This design was run with modified .lib files in place of the original ASAP7 PDK's. Gate delays, capacitances and power were changed (see the excerpt below), so these are not the results of the original ASAP7. The PDK's .lef, .gds and wire RC files are unchanged.

--- config.mk ---
export PLATFORM = asap7
export DESIGN_NAME = id_ex_stage_reg
export DESIGN_NICKNAME = d
export VERILOG_FILES = /design/src/rtl/id_ex_stage_reg.sv
export SDC_FILE = /design/constraint.sdc
export NUM_CORES = 1
export LEC_CHECK = 0
export BUFFER_PORTS_ARGS = -buffer_cell BUFx2_ASAP7_75t_R
export CELL_PAD_IN_SITES_DETAIL_PLACEMENT = 0
export CELL_PAD_IN_SITES_GLOBAL_PLACEMENT = 2
export CORE_UTILIZATION = 28
export CORNER = WC
export DETAILED_ROUTE_END_ITERATION = 8
export GPL_ROUTABILITY_DRIVEN = 0
export PLACE_DENSITY = 0.9
export SYNTH_ARGS = -nofsm -noshare
export SYNTH_HDL_FRONTEND = slang
export SYNTH_SLANG_ARGS = --single-unit
export WC_NLDM_LIB_FILES = /design/modified/asap7sc7p5t_AO_RVT_SS_nldm_211120.lib /design/modified/asap7sc7p5t_INVBUF_RVT_SS_nldm_220122.lib /design/modified/asap7sc7p5t_OA_RVT_SS_nldm_211120.lib /design/modified/asap7sc7p5t_SIMPLE_RVT_SS_nldm_211120.lib /design/modified/asap7sc7p5t_SEQ_RVT_SS_nldm_220123.lib
--- constraint.sdc ---
# times in ps, capacitances in fF
create_clock -name clk -period 375 [get_ports clk]
set_input_delay 0 -clock clk [delete_from_list [all_inputs] [get_ports clk]]
set_output_delay 0 -clock clk [all_outputs]
set_load 5 [all_outputs]
--- src/rtl/id_ex_stage_reg.sv ---
// ID/EX pipeline register for the 5-stage RISC-V core.
// Detects load-use hazards, inserts bubbles and counts stall bubbles.
module id_ex_stage_reg #(
    parameter int XLEN  = 32,
    parameter int CNT_W = 16
) (
    input  logic             clk,
    input  logic             rst_n,
    input  logic             id_valid,
    input  logic [XLEN-1:0]  id_pc,
    input  logic [XLEN-1:0]  id_rs1_data,
    input  logic [XLEN-1:0]  id_rs2_data,
    input  logic [XLEN-1:0]  id_imm,
    input  logic [4:0]       id_rs,
    input  logic [4:0]       id_rt,
    input  logic [4:0]       id_rd,
    input  logic             id_uses_rt,
    input  logic             id_regwrite,
    input  logic             id_memread,
    input  logic             id_memwrite,
    input  logic             id_memtoreg,
    input  logic             id_alusrc,
    input  logic             id_branch,
    input  logic [1:0]       id_aluop,
    input  logic             flush,
    output logic             hazard_stall,
    output logic             ID_EX_valid,
    output logic [XLEN-1:0]  ID_EX_PC,
    output logic [XLEN-1:0]  ID_EX_Rs1Data,
    output logic [XLEN-1:0]  ID_EX_Rs2Data,
    output logic [XLEN-1:0]  ID_EX_Imm,
    output logic [4:0]       ID_EX_Rs,
    output logic [4:0]       ID_EX_Rt,
    output logic [4:0]       ID_EX_Rd,
    output logic             ID_EX_RegWrite,
    output logic             ID_EX_MemRead,
    output logic             ID_EX_MemWrite,
    output logic             ID_EX_MemtoReg,
    output logic             ID_EX_ALUsrc,
    output logic             ID_EX_Branch,
    output logic [1:0]       ID_EX_ALUop,
    output logic [CNT_W-1:0] stall_cnt
);

    typedef struct packed {
        logic            valid;
        logic [XLEN-1:0] pc;
        logic [XLEN-1:0] rs1_data;
        logic [XLEN-1:0] rs2_data;
        logic [XLEN-1:0] imm;
        logic [4:0]      rs;
        logic [4:0]      rt;
        logic [4:0]      rd;
        logic            regwrite;
        logic            memread;
        logic            memwrite;
        logic            memtoreg;
        logic            alusrc;
        logic            branch;
        logic [1:0]      aluop;
    } id_ex_t;

    id_ex_t q;
    id_ex_t cap;
    logic   load_use;

    always_comb begin
        cap          = '0;
        cap.valid    = 1'b1;
        cap.pc       = id_pc;
        cap.rs1_data = id_rs1_data;
        cap.rs2_data = id_rs2_data;
        cap.imm      = id_imm;
        cap.rs       = id_rs;
        cap.rt       = id_rt;
        cap.rd       = id_rd;
        cap.regwrite = id_regwrite;
        cap.memread  = id_memread;
        cap.memwrite = id_memwrite;
        cap.memtoreg = id_memtoreg;
        cap.alusrc   = id_alusrc;
        cap.branch   = id_branch;
        cap.aluop    = id_aluop;
    end

    // rd==x0 never hazards: x0 is hardwired and the load result is dropped
    assign load_use = q.memread && (q.rd != 5'd0) && id_valid &&
                      ((q.rd == id_rs) ||
                       (id_uses_rt && (q.rd == id_rt)));

    assign hazard_stall = load_use && !flush;

    always_ff @(posedge clk) begin
        if (!rst_n) begin
            q         <= '0;
            stall_cnt <= '0;
        end else if (flush) begin
            q <= '0;
        end else if (load_use) begin
            q <= '0;
            if (stall_cnt != {CNT_W{1'b1}})
                stall_cnt <= stall_cnt + CNT_W'(1);
        end else if (id_valid) begin
            q <= cap;
        end else begin
            q <= '0;
        end
    end

    assign ID_EX_valid    = q.valid;
    assign ID_EX_PC       = q.pc;
    assign ID_EX_Rs1Data  = q.rs1_data;
    assign ID_EX_Rs2Data  = q.rs2_data;
    assign ID_EX_Imm      = q.imm;
    assign ID_EX_Rs       = q.rs;
    assign ID_EX_Rt       = q.rt;
    assign ID_EX_Rd       = q.rd;
    assign ID_EX_RegWrite = q.regwrite;
    assign ID_EX_MemRead  = q.memread;
    assign ID_EX_MemWrite = q.memwrite;
    assign ID_EX_MemtoReg = q.memtoreg;
    assign ID_EX_ALUsrc   = q.alusrc;
    assign ID_EX_Branch   = q.branch;
    assign ID_EX_ALUop    = q.aluop;

endmodule
--- asap7_excerpts/config.mk ---
# Some lines of asap7/config.mk
# The design's config.mk overrides what is set with ?=.
export DONT_USE_CELLS          = *x1p*_ASAP7* *xp*_ASAP7*
export DONT_USE_CELLS          += SDF* ICG*
export MIN_ROUTING_LAYER       ?= M2
export MIN_CLK_ROUTING_LAYER   ?= M4
export MAX_ROUTING_LAYER       ?= M7
--- asap7_excerpts/tech.lef ---
# Some lines of asap7/lef/asap7_tech_1x_201209.lef
LAYER M2
  TYPE ROUTING ;
  DIRECTION HORIZONTAL ;
  WIDTH 0.018 ;
  PITCH 0.045 0.036 ;
END M2
LAYER M3
  TYPE ROUTING ;
  DIRECTION VERTICAL ;
  PITCH 0.036 ;
  WIDTH 0.018 ;
END M3
LAYER M4
  TYPE ROUTING ;
  DIRECTION HORIZONTAL ;
  PITCH 0.048 ;
  WIDTH 0.024 ;
END M4
LAYER M5
  TYPE ROUTING ;
  DIRECTION VERTICAL ;
  PITCH 0.048 ;
  WIDTH 0.024 ;
END M5
LAYER M6
  TYPE ROUTING ;
  DIRECTION HORIZONTAL ;
  PITCH 0.064 ;
  WIDTH 0.032 ;
END M6
LAYER M7
  TYPE ROUTING ;
  DIRECTION VERTICAL ;
  PITCH 0.064 ;
  WIDTH 0.032 ;
  TYPE ROUTING ;
  DIRECTION VERTICAL ;
END M7
# Some lines of asap7/lef/asap7sc7p5t_28_R_1x_220121a.lef
SITE asap7sc7p5t
  CLASS CORE ;
  SIZE 0.054 BY 0.270 ;
END asap7sc7p5t
--- asap7_excerpts/setRC.tcl ---
# Some lines of asap7/setRC.tcl
# kohm/um and fF/um, for estimates until the routed wires are extracted.
set_layer_rc -layer M2 -resistance 4.62311E-02 -capacitance 1.84542E-01
set_layer_rc -layer M3 -resistance 3.63251E-02 -capacitance 1.53955E-01
set_layer_rc -layer M4 -resistance 2.03083E-02 -capacitance 1.89434E-01
set_layer_rc -layer M5 -resistance 1.93005E-02 -capacitance 1.71593E-01
set_layer_rc -layer M6 -resistance 1.18619E-02 -capacitance 1.76146E-01
set_layer_rc -layer M7 -resistance 1.25311E-02 -capacitance 1.47030E-01
set_wire_rc -signal -resistance 3.23151E-02 -capacitance 1.73323E-01
set_wire_rc -clock -resistance 5.13971E-02 -capacitance 1.44549E-01
--- asap7_excerpts/modified/cells.lib ---
/* modified .lib: these are not the original PDK's values */
/* Excerpt of the modified library that the flow read. Cells: for some kinds of gate, the type with
   the most instances after synthesis of run 1. Some cells of the worst setup path after layout of
   run 1 are included. Some of that path's arcs have their delay table, with only the index points
   near the path's slews and loads. Of an arc's conditions, only those that set its delay on the
   path are kept. Further tables are examples, with their first few index points only. Units and
   nominal conditions, the same in each file, are given once. Everything else is left out. */
/* /design/modified/asap7sc7p5t_AO_RVT_SS_nldm_211120.lib (modified) */
library (asap7sc7p5t_AO_RVT_SS_nldm_211120) {
  delay_model : table_lookup;
  capacitive_load_unit (1,ff);
  leakage_power_unit : "1pW";
  time_unit : "1ps";
  voltage_unit : "1V";
  nom_voltage : 0.63;
  lu_table_template (delay_template_7x7_x1) {
    variable_1 : input_net_transition;
    variable_2 : total_output_net_capacitance;
  }
  cell (AO21x1_ASAP7_75t_R) {
    area : 0.08748;
    leakage_power () {
      value : 1037.12;
    }
    pin (Y) {
      direction : output;
      function : "(A1 * A2) + (B)";
      max_capacitance : 46.08;
    }
    pin (A1) {
      direction : input;
      capacitance : 0.488781;
    }
    pin (A2) {
      direction : input;
      capacitance : 0.501839;
    }
    pin (B) {
      direction : input;
      capacitance : 0.502684;
    }
  }
  cell (AOI21x1_ASAP7_75t_R) {
    area : 0.11664;
    pin (Y) {
      direction : output;
      function : "(!A1 * !B) + (!A2 * !B)";
      max_capacitance : 23.04;
      timing () {
        related_pin : "B";
        timing_sense : negative_unate;
        timing_type : combinational;
        when : "(A1 * !A2)";
        cell_rise (delay_template_7x7_x1) {
          index_1 ("5, 10, 20");
          index_2 ("5.76, 11.52");
          values ( \
            "42.1959, 74.6589", \
            "43.5295, 75.9315", \
            "46.1874, 78.5634" \
          );
        }
      }
    }
    pin (A1) {
      direction : input;
      capacitance : 0.977977;
    }
    pin (A2) {
      direction : input;
      capacitance : 0.841084;
    }
    pin (B) {
      direction : input;
      capacitance : 1.01303;
    }
  }
}
/* /design/modified/asap7sc7p5t_INVBUF_RVT_SS_nldm_220122.lib (modified) */
library (asap7sc7p5t_INVBUF_RVT_SS_nldm_211120) {
  lu_table_template (delay_template_7x7_x1) {
    variable_1 : input_net_transition;
    variable_2 : total_output_net_capacitance;
  }
  power_lut_template (power_template_7x7_x1) {
    variable_1 : input_transition_time;
    variable_2 : total_output_net_capacitance;
  }
  cell (BUFx2_ASAP7_75t_R) {
    area : 0.0729;
    leakage_power () {
      value : 1980.2;
    }
    pin (Y) {
      direction : output;
      function : "A";
      max_capacitance : 92.16;
    }
    pin (A) {
      direction : input;
      capacitance : 0.43559;
    }
  }
  cell (BUFx6f_ASAP7_75t_R) {
    area : 0.1458;
    pin (Y) {
      direction : output;
      function : "A";
      max_capacitance : 184.32;
      timing () {
        related_pin : "A";
        timing_sense : positive_unate;
        timing_type : combinational;
        cell_rise (delay_template_7x7_x1) {
          index_1 ("40, 80");
          index_2 ("23.04, 46.08, 92.16");
          values ( \
            "36.3124, 52.5407, 84.8321", \
            "42.5681, 58.8301, 91.0819" \
          );
        }
      }
    }
    pin (A) {
      direction : input;
      capacitance : 0.962546;
    }
  }
  cell (INVx1_ASAP7_75t_R) {
    area : 0.04374;
    leakage_power () {
      value : 806.16;
    }
    pin (Y) {
      direction : output;
      function : "!A";
      max_capacitance : 46.08;
      timing () {
        related_pin : "A";
        timing_sense : negative_unate;
        timing_type : combinational;
        cell_rise (delay_template_7x7_x1) {
          index_1 ("5, 10");
          index_2 ("0.72, 1.44, 2.88");
          values ( \
            "6.06098, 8.92021, 14.566", \
            "7.14036, 10.0193, 15.6716" \
          );
        }
      }
      internal_power () {
        related_pin : "A";
        rise_power (power_template_7x7_x1) {
          index_1 ("5, 10, 20");
          index_2 ("0.72, 1.44");
          values ( \
            "0.0632797, 0.0642566", \
            "0.0614708, 0.0628632", \
            "0.0593981, 0.0603608" \
          );
        }
      }
    }
    pin (A) {
      direction : input;
      capacitance : 0.555615;
    }
  }
}
/* /design/modified/asap7sc7p5t_OA_RVT_SS_nldm_211120.lib (modified) */
library (asap7sc7p5t_OA_RVT_SS_nldm_211120) {
  lu_table_template (delay_template_7x7_x1) {
    variable_1 : input_net_transition;
    variable_2 : total_output_net_capacitance;
  }
  cell (OA211x2_ASAP7_75t_R) {
    area : 0.11664;
    leakage_power () {
      value : 2514.09;
    }
    pin (Y) {
      direction : output;
      function : "(A1 * B * C) + (A2 * B * C)";
      max_capacitance : 92.16;
    }
    pin (A1) {
      direction : input;
      capacitance : 0.416317;
    }
    pin (A2) {
      direction : input;
      capacitance : 0.442891;
    }
    pin (B) {
      direction : input;
      capacitance : 0.335747;
    }
    pin (C) {
      direction : input;
      capacitance : 0.345144;
    }
  }
  cell (OA21x2_ASAP7_75t_R) {
    area : 0.10206;
    pin (Y) {
      direction : output;
      function : "(A1 * B) + (A2 * B)";
      max_capacitance : 92.16;
      timing () {
        related_pin : "A1";
        timing_sense : positive_unate;
        timing_type : combinational;
        cell_rise (delay_template_7x7_x1) {
          index_1 ("80, 160, 320");
          index_2 ("5.76, 11.52");
          values ( \
            "61.3886, 78.5014", \
            "74.6915, 91.8081", \
            "93.2103, 110.463" \
          );
        }
      }
    }
    pin (A1) {
      direction : input;
      capacitance : 0.471965;
    }
    pin (A2) {
      direction : input;
      capacitance : 0.49949;
    }
    pin (B) {
      direction : input;
      capacitance : 0.489079;
    }
  }
}
/* /design/modified/asap7sc7p5t_SIMPLE_RVT_SS_nldm_211120.lib (modified) */
library (asap7sc7p5t_SIMPLE_RVT_SS_nldm_211120) {
  lu_table_template (delay_template_7x7_x1) {
    variable_1 : input_net_transition;
    variable_2 : total_output_net_capacitance;
  }
  power_lut_template (power_template_7x7_x1) {
    variable_1 : input_transition_time;
    variable_2 : total_output_net_capacitance;
  }
  cell (AND2x2_ASAP7_75t_R) {
    area : 0.08748;
    leakage_power () {
      value : 1626.09;
    }
    pin (Y) {
      direction : output;
      function : "(A * B)";
      max_capacitance : 92.16;
      timing () {
        related_pin : "B";
        timing_sense : positive_unate;
        timing_type : combinational;
        cell_rise (delay_template_7x7_x1) {
          index_1 ("40, 80");
          index_2 ("1.44, 2.88, 5.76");
          values ( \
            "19.9688, 22.8469, 27.9434", \
            "24.668, 27.6311, 32.8253" \
          );
        }
      }
      internal_power () {
        related_pin : "B";
        rise_power (power_template_7x7_x1) {
          index_1 ("5, 10");
          index_2 ("1.44, 2.88, 5.76");
          values ( \
            "0.0749779, 0.0782449, 0.0811463", \
            "0.074061, 0.0771115, 0.0800923" \
          );
        }
      }
    }
    pin (A) {
      direction : input;
      capacitance : 0.469871;
    }
    pin (B) {
      direction : input;
      capacitance : 0.514907;
    }
  }
  cell (NAND2x1_ASAP7_75t_R) {
    area : 0.08748;
    leakage_power () {
      value : 724.129;
    }
    pin (Y) {
      direction : output;
      function : "(!A) + (!B)";
      max_capacitance : 46.08;
      timing () {
        related_pin : "A";
        timing_sense : negative_unate;
        timing_type : combinational;
        cell_rise (delay_template_7x7_x1) {
          index_1 ("5, 10, 20");
          index_2 ("0.72, 1.44, 2.88");
          values ( \
            "9.81253, 12.9239, 19.0157", \
            "10.8904, 14.0285, 20.1455", \
            "13.2094, 16.3285, 22.4457" \
          );
        }
      }
    }
    pin (A) {
      direction : input;
      capacitance : 0.869405;
    }
    pin (B) {
      direction : input;
      capacitance : 0.868977;
    }
  }
  cell (NOR2x1_ASAP7_75t_R) {
    area : 0.08748;
    leakage_power () {
      value : 1244.33;
    }
    pin (Y) {
      direction : output;
      function : "(!A * !B)";
      max_capacitance : 46.08;
      timing () {
        related_pin : "A";
        timing_sense : negative_unate;
        timing_type : combinational;
        cell_rise (delay_template_7x7_x1) {
          index_1 ("5, 10, 20");
          index_2 ("0.72, 1.44");
          values ( \
            "11.2952, 15.0618", \
            "12.6172, 16.4117", \
            "14.9058, 18.7287" \
          );
        }
      }
    }
    pin (A) {
      direction : input;
      capacitance : 0.789772;
    }
    pin (B) {
      direction : input;
      capacitance : 0.802749;
    }
  }
  cell (OR3x1_ASAP7_75t_R) {
    area : 0.08748;
    leakage_power () {
      value : 781.131;
    }
    pin (Y) {
      direction : output;
      function : "(A) + (B) + (C)";
      max_capacitance : 46.08;
      timing () {
        related_pin : "A";
        timing_sense : positive_unate;
        timing_type : combinational;
        cell_rise (delay_template_7x7_x1) {
          index_1 ("5, 10, 20");
          index_2 ("0.72, 1.44, 2.88");
          values ( \
            "10.2029, 12.7877, 17.7406", \
            "11.1279, 13.7254, 18.7016", \
            "12.9725, 15.5562, 20.4759" \
          );
        }
      }
    }
    pin (A) {
      direction : input;
      capacitance : 0.395409;
    }
    pin (B) {
      direction : input;
      capacitance : 0.36785;
    }
    pin (C) {
      direction : input;
      capacitance : 0.368225;
    }
  }
  cell (XOR2x2_ASAP7_75t_R) {
    area : 0.16038;
    leakage_power () {
      value : 2402.82;
    }
    pin (Y) {
      direction : output;
      function : "(A * !B) + (!A * B)";
      max_capacitance : 92.16;
      timing () {
        related_pin : "A";
        timing_sense : positive_unate;
        timing_type : combinational;
        when : "!B";
        cell_fall (delay_template_7x7_x1) {
          index_1 ("20, 40");
          index_2 ("1.44, 2.88, 5.76");
          values ( \
            "25.4942, 28.7248, 33.9467", \
            "29.2387, 32.4323, 37.6528" \
          );
        }
      }
    }
    pin (A) {
      direction : input;
      capacitance : 0.635441;
    }
    pin (B) {
      direction : input;
      capacitance : 0.675867;
    }
  }
}
/* /design/modified/asap7sc7p5t_SEQ_RVT_SS_nldm_220123.lib (modified) */
library (asap7sc7p5t_SEQ_RVT_SS_nldm_220123) {
  lu_table_template (delay_template_7x7) {
    variable_1 : input_net_transition;
    variable_2 : total_output_net_capacitance;
  }
  power_lut_template (passive_power_template_7x1) {
    variable_1 : input_transition_time;
  }
  cell (DFFHQNx1_ASAP7_75t_R) {
    area : 0.2916;
    leakage_power () {
      value : 3274.17;
    }
    pin (QN) {
      direction : output;
      function : "IQN";
      max_capacitance : 46.08;
      timing () {
        related_pin : "CLK";
        timing_sense : non_unate;
        timing_type : rising_edge;
        cell_fall (delay_template_7x7) {
          index_1 ("10, 20, 40");
          index_2 ("2.88, 5.76, 11.52");
          values ( \
            "55.2907, 66.7176, 85.434", \
            "57.4562, 68.8878, 87.5712", \
            "61.5546, 72.9882, 91.7052" \
          );
        }
      }
    }
    pin (CLK) {
      direction : input;
      capacitance : 0.393041;
      internal_power () {
        when : "(!D * !QN)";
        fall_power (passive_power_template_7x1) {
          index_1 ("5, 10, 20");
          values ( \
            "0.311398, 0.309947, 0.30712" \
          );
        }
      }
    }
    pin (D) {
      direction : input;
      capacitance : 0.461759;
    }
    ff (IQN,IQNN) {
      clocked_on : "CLK";
      next_state : "!D";
    }
  }
}
# results with the modified .lib
== The excerpt's cells in the synthesized netlist of run 1 ==
{| class="wikitable"
|+ Cells by type
! cell !! number !! area of all instances (um^2)
|-
| INVx1 || 175 || 7.654
|-
| DFFHQNx1 || 168 || 48.989
|-
| AND2x2 || 152 || 13.297
|-
| BUFx2 || 13 || 0.948
|-
| AO21x1 || 12 || 1.050
|-
| XOR2x2 || 10 || 1.604
|-
| OA211x2 || 9 || 1.050
|-
| OR3x1 || 9 || 0.787
|-
| NOR2x1 || 6 || 0.525
|-
| BUFx6f || 3 || 0.437
|-
| AOI21x1 || 3 || 0.350
|-
| NAND2x1 || 3 || 0.262
|-
| OA21x2 || 1 || 0.102
|-
| types not in the excerpt (16) || 53 || 6.226
|-
| total || 617 || 83.281
|}

== Cell delays on the worst setup path of the routed design of run 1 ==
Extracted parasitics: loads include the wires, and delays are computed at the effective capacitance, not at the whole load.

* Path type: register to register
* Clock arrival at the launching flip-flop: 71.8 ps

{| class="wikitable"
|+ Arcs
! cell !! timing arc !! edge in and out !! wire delay to the input (ps) !! input transition (ps) !! fanout !! load (fF) !! arc delay (ps)
|-
| DFFHQNx1 || CLK to QN || rise to fall || 0.0 || 14.2 || 4 || 2.91 || 56.2
|-
| XOR2x2 || A to Y || fall to fall || 0.3 || 33.4 || 1 || 0.78 || 26.5
|-
| AND5x1 || E to Y || fall to fall || 0.1 || 8.8 || 2 || 1.63 || 20.5
|-
| AOI21x1 || B to Y || fall to rise || 0.1 || 11.9 || 10 || 6.17 || 45.7
|-
| OA21x2 || A1 to Y || rise to rise || 1.2 || 88.8 || 7 || 5.89 || 62.8
|-
| BUFx6f || A to Y || rise to rise || 1.2 || 46.8 || 51 || 33.36 || 35.9
|-
| AND2x2 || B to Y || rise to rise || 14.3 || 75.4 || 1 || 1.24 || 23.7
|-
| BUFx2 || A to Y || rise to rise || 0.2 || 9.7 || 1 || 1.07 || 16.1
|}

* Arrival time: 376.7 ps
* Required time: 435.2 ps
* Path slack: 58.5 ps

# results with the modified .lib
==> metrics.md, run 1 <==
| Metric | Value |
|---|---|
| Share of synthesized flip-flops with an asynchronous set or reset | `0` |
| Endpoint type of the worst setup path | `register` |
| Endpoint required time on the critical path | `around 440 ps` |
| Final antenna-violating net count | `0` |
| Maximum clock rate | `roughly 3.2 GHz` |
| Horizontal die dimension | `~19 um` |
| Global router's overall resource usage | `0.0765` |
| CTS Root Buffer Type | `BUFx4_ASAP7_75t_R` |
| Yosys cell types | `29` |
| Footprint of the multi-input gates | `roughly 24 um^2` |
| Clock latency on the worst-skew pair | `72 ps` |
| Setup skew after layout | `roughly 4.4 ps` |
| Violations in the final reports | `negative hold slack` |
| Vias per std cell | `around 5.2` |
| Final HPWL DP | `1.65 mm` |
| Leakage power total | `2230 nW` |
| Number of violations of the max-capacitance limit | `0` |
| Die Footprint | `370 um^2` |
| Element type at the critical path start | `register` |
| Biggest fanout along the worst timing path | `between 50 and 60` |
| M2 demand-to-capacity share in global routing | `0.133` |
| Site row count | `63` |
| Peak-usage layer in the global routing report | `M3` |
| Routed wire per std cell | `1.68 um` |
| Post-Place Setup Slack | `77.3 ps` |
| Number of global-route vias before repair | `between 6000 and 7000` |
| # H-tree levels | `4` |
| Clock edge transition at the registers on the reported setup and hold paths | `roughly 16 ps` |
| Global routing M4 resource utilization | `0.0533` |
| Top-area cell type share of the netlist area | `0.588` |
| Most frequent cells in the layout | `BUFx2_ASAP7_75t_R, INVx1_ASAP7_75t_R, DFFHQNx1_ASAP7_75t_R, AND2x2_ASAP7_75t_R, BUFx10_ASAP7_75t_R` |
| TritonCTS sink count | `168` |
| Worst-case clock buffer depth | `2` |
| Pwr/cell area | `4590 nW/um^2` |
| Register bit count reported by yosys | `168` |
| Layout Nets | `~1600` |
| Unrepaired setup endpoints after global routing | `no` |
| Number of setup violations in the final report | `0` |
| Count of input and output buffers | `324` |
| Maximum number of pins on one net before global-route repair | `52` |
| Via total after detailed routing | `8031` |
| Placeable core area | `292 um^2` |
| Cell count after synthesis | `617` |
| R2r startpoint | `ID_EX_Rd[0]` |
| Sequential area share after synthesis | `0.588` |
| Outcome | `complete, but fails checks` |
| Remaining routing DRC violations | `0` |
| Share of layout cells above drive strength 1 | `0.717` |
| Worst hold-check slack | `-7.84 ps` |
| Dominant cells by area after synthesis | `DFFHQNx1_ASAP7_75t_R, AND2x2_ASAP7_75t_R, INVx1_ASAP7_75t_R` |
| First-pass detailed-route iteration total | `4` |
| Global-route wire length before repair | `3.48 mm` |
| Drt total wl | `2.61 mm` |
| GRT M3 Usage | `0.144` |
| Antenna Cells | `0` |
| Portion of the clock cycle consumed by the worst path in the final layout | `0.844` |
| Count of filler cells inserted in the layout | `between 1000 and 1500` |
| Combined area of all synthesized cells | `83.3 um^2` |
| Slack of the worst reg-to-reg path | `between 50 and 60 ps` |
| Overflow left after global routing | `0` |
| R2r endpoint | `ID_EX_Rs1Data[16]` |
| Top flip-flop cell by instance count after synthesis | `DFFHQNx1_ASAP7_75t_R` |
| Cell taking the most area after synthesis | `DFFHQNx1_ASAP7_75t_R` |
| Mapped Nets | `around 770` |
| Hold Path Class | `in2reg` |
| Shortest clock period the worst path allows after layout | `316 ps` |
| Post-layout total power | `0.688 mW` |
| Number of DRC violations after detailed-routing iteration 0 | `163` |
| Die boundary height | `19.2 um` |
| Initial cell density of the core | `0.285` |
| Worst-Margin Slew | `between 80 and 90 ps` |
| Setup tns final | `0 ps` |
| Worst rel slew slack | `0.723` |
| Final Worst Setup Slack | `58.5 ps` |
| Commonest non-fill, non-tap cell in the layout | `BUFx2_ASAP7_75t_R` |
| Syn avg cell area | `about 0.13 um^2` |
| Kind of critical path | `reg2reg` |
| Critical path data arrival time | `377 ps` |
| Count of instances resized after the clock tree is built | `0` |
| Worst reg-to-reg path cell count | `7` |
| IO Count | `around 330` |
| Peak supply drop | `2.39 mV` |
| Hold Fails Final Rpt | `136` |
| CP Launch Point | `ID_EX_Rd[0]` |
| Fin util | `0.513` |
| Synth Warn # | `1` |
| Setup fix buffers added after clock tree synthesis | `0` |
| CTS tree | `done` |
| CTS buffer count | `17` |
| Final Max Slew Viols | `0` |
| Sequential cell area | `49.0 um^2` |
| Area growth from synthesis to layout | `80.0%` |
| Endpoint of the most critical setup path | `ID_EX_Rs1Data[16]` |
layout make-up:
| class | count | share of cell area |
|---|---|---|
| clock buffer | 22 | 0.0325 |
| clock inverter | 10 | 0.00973 |
| inverter | 175 | 0.0511 |
| multi-input combinational | 247 | 0.162 |
| sequential | 168 | 0.327 |
| tap | 126 | 0.0245 |
| timing repair buffer | 806 | 0.393 |
worst min-delay path by stage:
stage	depth (start not counted)	slack (ps)	start	end
2_1_floorplan	1	4	id_pc[10]	ID_EX_PC[10]
3_3_place_gp	2	19	id_rs2_data[13]	ID_EX_Rs2Data[13]
3_5_place_dp	2	20	id_rs1_data[0]	ID_EX_Rs1Data[0]
4_1_cts	2	-59	id_pc[25]	ID_EX_PC[25]
5_1_grt	5	-15	id_imm[20]	ID_EX_Imm[20]
6_report	5	-8	id_rs2_data[4]	ID_EX_Rs2Data[4]
kinds of logic (layout without fill, tap and decap cells):
kind of cell              count (synthesis)  after routing  share of synthesized area
buffers and inverters                   202           1013                      0.120
xor gates and xnor gates                 10             10                     0.0193
and+or+nand+nor                         204            204                      0.222
DFF                                     168            168                      0.588
AOI/OAI and AO/OA                        33             33                     0.0504
what timing repair did:
item | in CTS | in global routing
endpoints found under the hold margin | 167 | 167
endpoints found under the setup margin | 0 | 0
hold buffers | 216 | 260
flip-flops by register name (all words and copies together), names as in the netlist, 2 cells and up:
| register | count |
|---|---|
| ID_EX_PC | 32 |
| ID_EX_Imm | 32 |
| ID_EX_Rs | 5 |
| ID_EX_Rd | 5 |
| stall_cnt | 16 |
| ID_EX_Rt | 5 |
| ID_EX_Rs2Data | 32 |
| ID_EX_Rs1Data | 32 |
| ID_EX_ALUop | 2 |
cells in the mapped netlist, drive strengths merged, types with 2 or more instances:
cell,instances
DFFHQN,168
OR4,9
NOR3,2
AND5,4
BUF,27
OR3,9
AND4,2
OR5,2
NAND2,3
INV,175
AND2,152
OA211,9
XOR2,10
AO31,3
AOI211,3
OR2,7
NOR2,6
AOI21,3
AO21,12
AND3,8
layer usage:
layer  up-vias  routed length (um)
M2        3928                 793
M1        3366                   -
M7           -                   0
M5           2                 187
M6           0                   0
M3         527                1300
M4         208                 331
worst max-delay path, stage by stage, from the launching register on:
cell and delay, ps:
DFFHQNx1_ASAP7_75t_R 56, XOR2x2_ASAP7_75t_R 27, AND5x1_ASAP7_75t_R 20, AOI21x1_ASAP7_75t_R 46, OA21x2_ASAP7_75t_R 63, BUFx6f_ASAP7_75t_R 36
AND2x2_ASAP7_75t_R 24, BUFx2_ASAP7_75t_R 16
power breakdown:
part | total [mW] | switching, mW | internal (mW) | leakage [nW]
logic | 0.0995 | 0.0534 | 0.0444 | 1650
registers | 0.303 | 0.00314 | 0.299 | 454
clock network | 0.286 | 0.159 | 0.127 | 127
total | 0.688 | 0.215 | 0.471 | 2230
stage by stage:
step,std cells,area (um^2),hold slack [ps]
after floorplan,617,83.3,3.60
after global placement,1046,109,19.4
after detailed placement,1046,109,19.5
after CTS,1294,131,-59.0
final,1554,150,-7.84
after global routing,1554,150,-14.5
(Power assumes the default switching activity.)
==> inputs of run 2 (changes only) <==
- CORE_UTILIZATION: 28 -> 25
- PLACE_DENSITY: 0.9 -> 0.86
- clock period: 375 -> 290 ps (I/O delays scaled with it)
# results with the modified .lib
==> metrics.md, run 2 (synthesis gave the netlist of run 1 again) <==
| Metric | Value |
|---|---|
| Outcome | `complete, but fails checks` |
| Violations in the final reports | `negative hold slack` |
| Antenna Cells | `0 (unchanged)` |
| Setup tns final | `0 ps (unchanged)` |
| Maximum number of pins on one net before global-route repair | `62 (+19%)` |
| Post-layout instance count excluding filler cells | `1569 (+0.97%)` |
| Slack of the worst reg-to-reg path | `13 ps (-45 ps)` |
| Final Max Slew Viols | `0 (unchanged)` |
| TritonCTS sink count | `168 (unchanged)` |
| Number of violations of the max-capacitance limit | `0 (unchanged)` |
| Clock edge transition at the registers on the reported setup and hold paths | `17 ps (about the same)` |
| Sequential cell area | `49.0 um^2 (unchanged)` |
| Peak supply drop | `2.64 mV (+10%)` |
| Worst reg-to-reg path cell count | `8 (+1)` |
| Setup skew after layout | `4.89 ps (+0.452 ps)` |
| Initial cell density of the core | `0.253 (-0.0321)` |
| Endpoint type of the worst setup path | `register` |
| Placeable core area | `329 um^2 (+13%)` |
| Largest incremental delay on the critical path | `56 ps (-7 ps)` |
| Worst Hold Launch | `id_pc[2]` |
| Hold Path Class | `in2reg` |
| IO Count | `325 (unchanged)` |
| Worst-case clock buffer depth | `2 (unchanged)` |
| CTS tree | `done` |
| Critical Path Slowest Stage Cell | `DFFHQNx1_ASAP7_75t_R` |
| Overflow left after global routing | `0 (unchanged)` |
| Global-route wire length before repair | `3.41 mm (-1.9%)` |
| Kind of critical path | `reg2reg` |
| Die boundary height | `20.3 um (+5.2%)` |
| Worst hold-check slack | `-25.2 ps (-17.4 ps)` |
| Final antenna-violating net count | `0 (unchanged)` |
| Portion of the clock cycle consumed by the worst path in the final layout | `0.954 (+0.110)` |
| Maximum clock rate | `3.61 GHz (+14%)` |
| Site row count | `67 (+6.3%)` |
| Worst rel slew slack | `0.689 (-0.0340)` |
| # H-tree levels | `4 (unchanged)` |
| Global router's overall resource usage | `0.0674 (-0.00916)` |
| Most frequent cells in the layout | `BUFx2_ASAP7_75t_R, INVx1_ASAP7_75t_R, DFFHQNx1_ASAP7_75t_R, AND2x2_ASAP7_75t_R, BUFx10_ASAP7_75t_R` |
| Unrepaired setup endpoints after global routing | `no` |
| Final HPWL DP | `1.69 mm (+2.4%)` |
| Hold Crit Endpoint | `ID_EX_PC[2]` |
| Leakage power total | `2200 nW (-1.5%)` |
| R2r endpoint | `ID_EX_Rs1Data[24]` |
| Setup fix buffers added after clock tree synthesis | `0 (unchanged)` |
| Number of setup violations in the final report | `0 (unchanged)` |
| CTS Root Buffer Type | `BUFx4_ASAP7_75t_R` |
| Number of global-route vias before repair | `6817 (-2.1%)` |
| Die Footprint | `410 um^2 (+11%)` |
| Post-layout total power | `0.872 mW (+27%)` |
| Layout Nets | `1578 (+0.45%)` |
| Commonest non-fill, non-tap cell in the layout | `BUFx2_ASAP7_75t_R` |
| Critical path cell sequence | `XOR2x2 > AND5x1 > AOI21x1 > OA21x2 > BUFx6f > BUFx6f > AND2x2 > BUFx2` |
| Vias per std cell | `5.07 (-1.8%)` |
| Cells on Worst Hold Path | `4 (-1)` |
| Count of filler cells inserted in the layout | `1512 (+13%)` |
| First-pass detailed-route iteration total | `4 (unchanged)` |
| R2r startpoint | `ID_EX_Rd[1]` |
| Shortest clock period the worst path allows after layout | `277 ps (-39.7 ps)` |
| Biggest fanout along the worst timing path | `44 (-14%)` |
| Dpl cells | `1056 (+0.96%)` |
| Critical path data arrival time | `345 ps (-32 ps)` |
| Endpoint required time on the critical path | `358 ps (-77 ps)` |
| Footprint of the multi-input gates | `24.3 um^2 (unchanged)` |
| Most Frequent Cell on Critical Path | `BUFx6f_ASAP7_75t_R` |
| Pwr/cell area | `5780 nW/um^2 (+26%)` |
| Worst-Margin Slew | `99.7 ps (+10.9 ps)` |
| Via total after detailed routing | `7961 (-0.87%)` |
| CTS buffer count | `17 (unchanged)` |
| Routed wire per std cell | `1.66 um (-1.0%)` |
| Final Worst Setup Slack | `13.2 ps (-45.3 ps)` |
| Count of input and output buffers | `324 (unchanged)` |
| Post-Place Setup Slack | `28.2 ps (-49.0 ps)` |
| Clock latency on the worst-skew pair | `74 ps (+2 ps)` |
| Share of layout cells above drive strength 1 | `0.718 (+0.00138)` |
| Number of DRC violations after detailed-routing iteration 0 | `35 (-79%)` |
| Area growth from synthesis to layout | `81.2%` |
| Drt total wl | `2.61 mm (about the same)` |
| Remaining routing DRC violations | `0 (unchanged)` |
| Hold Fails Final Rpt | `104 (-24%)` |
| Horizontal die dimension | `20.3 um (+5.2%)` |
| Element type at the critical path start | `register` |
## run 2: how the worst max path moves through the flow
stage	endpoint	from	depth (start not counted)	slack, ps
final	ID_EX_Rs1Data[24]	ID_EX_Rd[1]	8	13
after global routing	hazard_stall	ID_EX_Rd[1]	6	2
after global placement	stall_cnt[3]	ID_EX_Rd[3]	5	30
after CTS	hazard_stall	ID_EX_Rd[1]	6	12
after floorplan	stall_cnt[3]	stall_cnt[0]	7	16
after detailed placement	stall_cnt[3]	ID_EX_Rd[1]	5	28
## run 2: repair_timing
item / in CTS / in global routing
hold buffers: 219 / 262
hold endpoints to repair: 167 / 166
resized for setup: 0 / 0
## run 2: per-stage QoR
step,utilization,hold WS [ps],instance area (um^2)
after detailed placement,0.332,19.5,109
after global placement,0.332,19.4,109
after global routing,0.458,-32.5,151
after floorplan,-,3.60,83.3
final,0.458,-25.2,151
after CTS,0.400,-60.7,132
## run 2: where the power goes
part	total [mW]	internal, mW	switching [mW]
registers	0.391	0.387	0.00397
clock network	0.350	0.137	0.213
logic	0.131	0.0592	0.0698
total	0.872	0.583	0.287
## run 2: routing by layer
metal / part of all wire / routed length, um / up-vias / GRT usage
M5: 0.070 / 182 / 0 / 0.0392
M2: 0.31 / 805 / 3829 / 0.118
M1: - / - / 3380 / -
M6: 0 / 0 / 0 / 0
M3: 0.49 / 1290 / 532 / 0.127
M7: 0 / 0 / - / 0
M4: 0.13 / 331 / 220 / 0.0506
## run 2: layout make-up
cell class / count / share of cell area
clock buffer: 19 / 0.0260
clock inverter: 13 / 0.0171
inverter: 175 / 0.0507
multi-input combinational: 247 / 0.161
sequential: 168 / 0.325
tap: 134 / 0.0259
timing repair buffer: 813 / 0.395
## run 2: worst max-delay path: cells and delay by family, from the launching register on
family          cells  cell delay (ps)
simple gates        2               55
buf+inv             3               65
xor+xnor            1               31
flops               1               56
compound gates      2               51
==> inputs of run 3 (changes only) <==
- PLACE_DENSITY: 0.86 -> 0.83
# results with the modified .lib
==> metrics.md, run 3 (synthesis gave the netlist of run 1 again) <==
| Metric | Value |
|---|---|
| CTS Root Buffer Type | `BUFx4_ASAP7_75t_R` |
| Hold Fails Final Rpt | `82 (-21%)` |
| Global router's overall resource usage | `0.0676 (+0.000239)` |
| Dpl cells | `1056 (unchanged)` |
| CTS tree | `done` |
| Clock latency on the worst-skew pair | `74 ps (about the same)` |
| Slack of the worst reg-to-reg path | `-9 ps (-22 ps)` |
| Switching power summed over all nets | `0.288 mW (+0.54%)` |
| Routed wire per std cell | `1.67 um (+0.50%)` |
| Clock power share | `0.411 (+0.009)` |
| R2r startpoint | `ID_EX_Rd[0]` |
| Element type at the critical path start | `register` |
| Site row count | `67 (unchanged)` |
| Combinational power share | `0.149 (about the same)` |
| Hold Crit Endpoint | `ID_EX_Rs1Data[25]` |
| Setup skew after layout | `4.80 ps (-0.0832 ps)` |
| Hold Path Class | `in2reg` |
| Number of setup violations in the final report | `14 (+14)` |
| Post-layout instance count excluding filler cells | `1569 (unchanged)` |
| Outcome | `complete, but fails checks` |
| Portion of the clock cycle consumed by the worst path in the final layout | `1.03 (+0.0763)` |
| Drt total wl | `2.62 mm (+0.50%)` |
| Critical path data arrival time | `369 ps (+24 ps)` |
| M4 wirelength from detailed routing | `300 um (-9.4%)` |
| Most frequent cells in the layout | `BUFx2_ASAP7_75t_R, INVx1_ASAP7_75t_R, DFFHQNx1_ASAP7_75t_R, AND2x2_ASAP7_75t_R, BUFx10_ASAP7_75t_R` |
| Global-route wire length before repair | `3.40 mm (-0.35%)` |
| Length of routed M3 wiring | `1.31 mm (+1.5%)` |
| Final HPWL DP | `1.68 mm (-0.60%)` |
| Post-DP Area | `109 um^2 (about the same)` |
| Via total after detailed routing | `8010 (+0.62%)` |
| Critical path cell sequence | `XOR2x2 > AND5x1 > AOI21x1 > OA21x2 > BUFx8 > AND2x2 > BUFx2` |
| Initial cell density of the core | `0.253 (unchanged)` |
| # H-tree levels | `4 (unchanged)` |
| Proportion of total power due to net switching | `0.324 (-0.00439)` |
| Commonest non-fill, non-tap cell in the layout | `BUFx2_ASAP7_75t_R` |
| Number of violations of the max-capacitance limit | `0 (unchanged)` |
| GRT M3 Usage | `0.133 (+0.00615)` |
| Worst rel slew slack | `0.591 (-0.0977)` |
| Count of input and output buffers | `324 (unchanged)` |
| R2r endpoint | `ID_EX_Rs2Data[7]` |
| Number of global-route vias before repair | `6878 (+0.89%)` |
| Cell internal power dissipation | `0.598 mW (+2.6%)` |
| Endpoint type of the worst setup path | `register` |
| Leakage power total | `2190 nW (-0.31%)` |
| Cells on Worst Hold Path | `4 (unchanged)` |
| Die boundary height | `20.3 um (unchanged)` |
| Layout Nets | `1578 (unchanged)` |
| Die Footprint | `410 um^2 (unchanged)` |
| CTS buffer count | `17 (unchanged)` |
| Final Max Slew Viols | `0 (unchanged)` |
| Peak supply drop | `2.49 mV (-5.5%)` |
| Horizontal die dimension | `20.3 um (unchanged)` |
| Proportion of power drawn by flip-flops and latches | `0.440 (-0.009)` |
| Setup fix buffers added after clock tree synthesis | `0 (unchanged)` |
| Endpoint required time on the critical path | `360 ps (about the same)` |
| Worst reg-to-reg path cell count | `7 (-1)` |
| Fin util | `0.460 (+0.00168)` |
| Kind of critical path | `reg2reg` |
| First-pass detailed-route iteration total | `4 (unchanged)` |
| TritonCTS sink count | `168 (unchanged)` |
| Worst-Margin Slew | `131 ps (+31.2 ps)` |
| DRT M2 WL | `826 um (+2.6%)` |
| Shortest clock period the worst path allows after layout | `299 ps (+22.1 ps)` |
| M2 demand-to-capacity share in global routing | `0.110 (-0.00721)` |
| Setup tns final | `-89.8 ps (-89.8 ps)` |
| Final antenna-violating net count | `0 (unchanged)` |
| Final instance area | `151 um^2 (+0.37%)` |
| Antenna Cells | `0 (unchanged)` |
| Placeable core area | `329 um^2 (unchanged)` |
| Pwr/cell area | `5870 nW/um^2 (+1.5%)` |
| Share of layout cells above drive strength 1 | `0.718 (unchanged)` |
| Clock edge transition at the registers on the reported setup and hold paths | `15 ps (about the same)` |
| Violations in the final reports | `negative hold slack, negative setup slack` |
| Biggest fanout along the worst timing path | `59 (+34%)` |
| Remaining routing DRC violations | `0 (unchanged)` |
| Area growth from synthesis to layout | `81.9%` |
| Peak-usage layer in the global routing report | `M3` |
| Count of filler cells inserted in the layout | `1433 (-5.2%)` |
| Worst Hold Launch | `id_rs1_data[25]` |
| Worst hold-check slack | `-25.0 ps (+0.193 ps)` |
| Final Worst Setup Slack | `-8.92 ps (-22.1 ps)` |
| Number of DRC violations after detailed-routing iteration 0 | `76 (+120%)` |
| Worst-case clock buffer depth | `2 (unchanged)` |
| Largest incremental delay on the critical path | `56 ps (about the same)` |
| Maximum clock rate | `3.35 GHz (-7.4%)` |
| Maximum number of pins on one net before global-route repair | `60 (-3.2%)` |
| Critical Path Slowest Stage Cell | `DFFHQNx1_ASAP7_75t_R` |
| Overflow left after global routing | `0 (unchanged)` |
| IO Count | `325 (unchanged)` |
| Global routing M4 resource utilization | `0.0508 (+0.000191)` |
| Vias per std cell | `5.11 (+0.62%)` |
-- run 3: changes by cell type in the layout (fill, tap and decap cells not counted), moves of 2 or more --
cell                      change
AND2x4_ASAP7_75t_R            +3
BUFx6f_ASAP7_75t_R            -2
AND2x2_ASAP7_75t_R            -3
CKINVDCx6p67_ASAP7_75t_R      +2
-- run 3: metrics by stage --
| stage | setup WS (ps) | power (mW) | hold slack, ps |
|---|---|---|---|
| after floorplan | 16.3 | 0.448 | 3.60 |
| after global placement | 30.3 | 0.480 | 19.4 |
| after detailed placement | 28.3 | 0.481 | 19.5 |
| after CTS | 10.7 | 0.864 | -61.4 |
| after global routing | -17.2 | 0.919 | -32.5 |
| final | -8.92 | 0.889 | -25.0 |
-- run 3: what timing repair did --
item                       CTS  global route
hold buffers               219           262
hold endpoints to repair   168           168
setup endpoints to repair    0            15
gates resized for setup      0             4
-- run 3: how the worst max path moves through the flow --
stage,from,to,slack (ps),cells after the start
final,ID_EX_Rd[0],ID_EX_Rs2Data[7],-9,7
after global routing,ID_EX_Rd[0],ID_EX_Rs2Data[7],-17,7
after CTS,ID_EX_Rd[0],hazard_stall,11,6
after detailed placement,ID_EX_Rd[2],stall_cnt[3],28,5
after global placement,ID_EX_Rd[3],stall_cnt[3],30,5
after floorplan,stall_cnt[0],stall_cnt[3],16,7
-- run 3: critical path, delay by kind of cell (launching register included) --
family          cells  cell delay (ps)
flops               1               56
xor+xnor            1               31
buf+inv             2               51
compound gates      2               57
simple gates        2               63
-- run 3: layout make-up --
type                    instances  area [um^2]  share of cell area
inverters                     175         7.65              0.0505
multi-input cells             247         24.4               0.161
clock inverters                12         2.55              0.0168
well taps                     134         3.91              0.0258
repair buffers                813         59.6               0.393
clock buffers                  20         4.36              0.0288
flip-flops and latches        168         49.0               0.323
-- run 3: metal layers --
layer	up-vias	share of wire
M7	-	0
M6	0	0
M5	2	0.071
M4	205	0.11
M3	518	0.50
M2	3905	0.31
M1	3380	-
-- run 3: power groups by stage --
stage	Sequential, mW	Clock, mW	Combinational [mW]
2_1_floorplan	0.400	0	0.0482
3_3_place_gp	0.400	0	0.0801
3_5_place_dp	0.400	0	0.0806
4_1_cts	0.391	0.372	0.101
5_1_grt	0.391	0.388	0.140
6_report	0.391	0.365	0.132
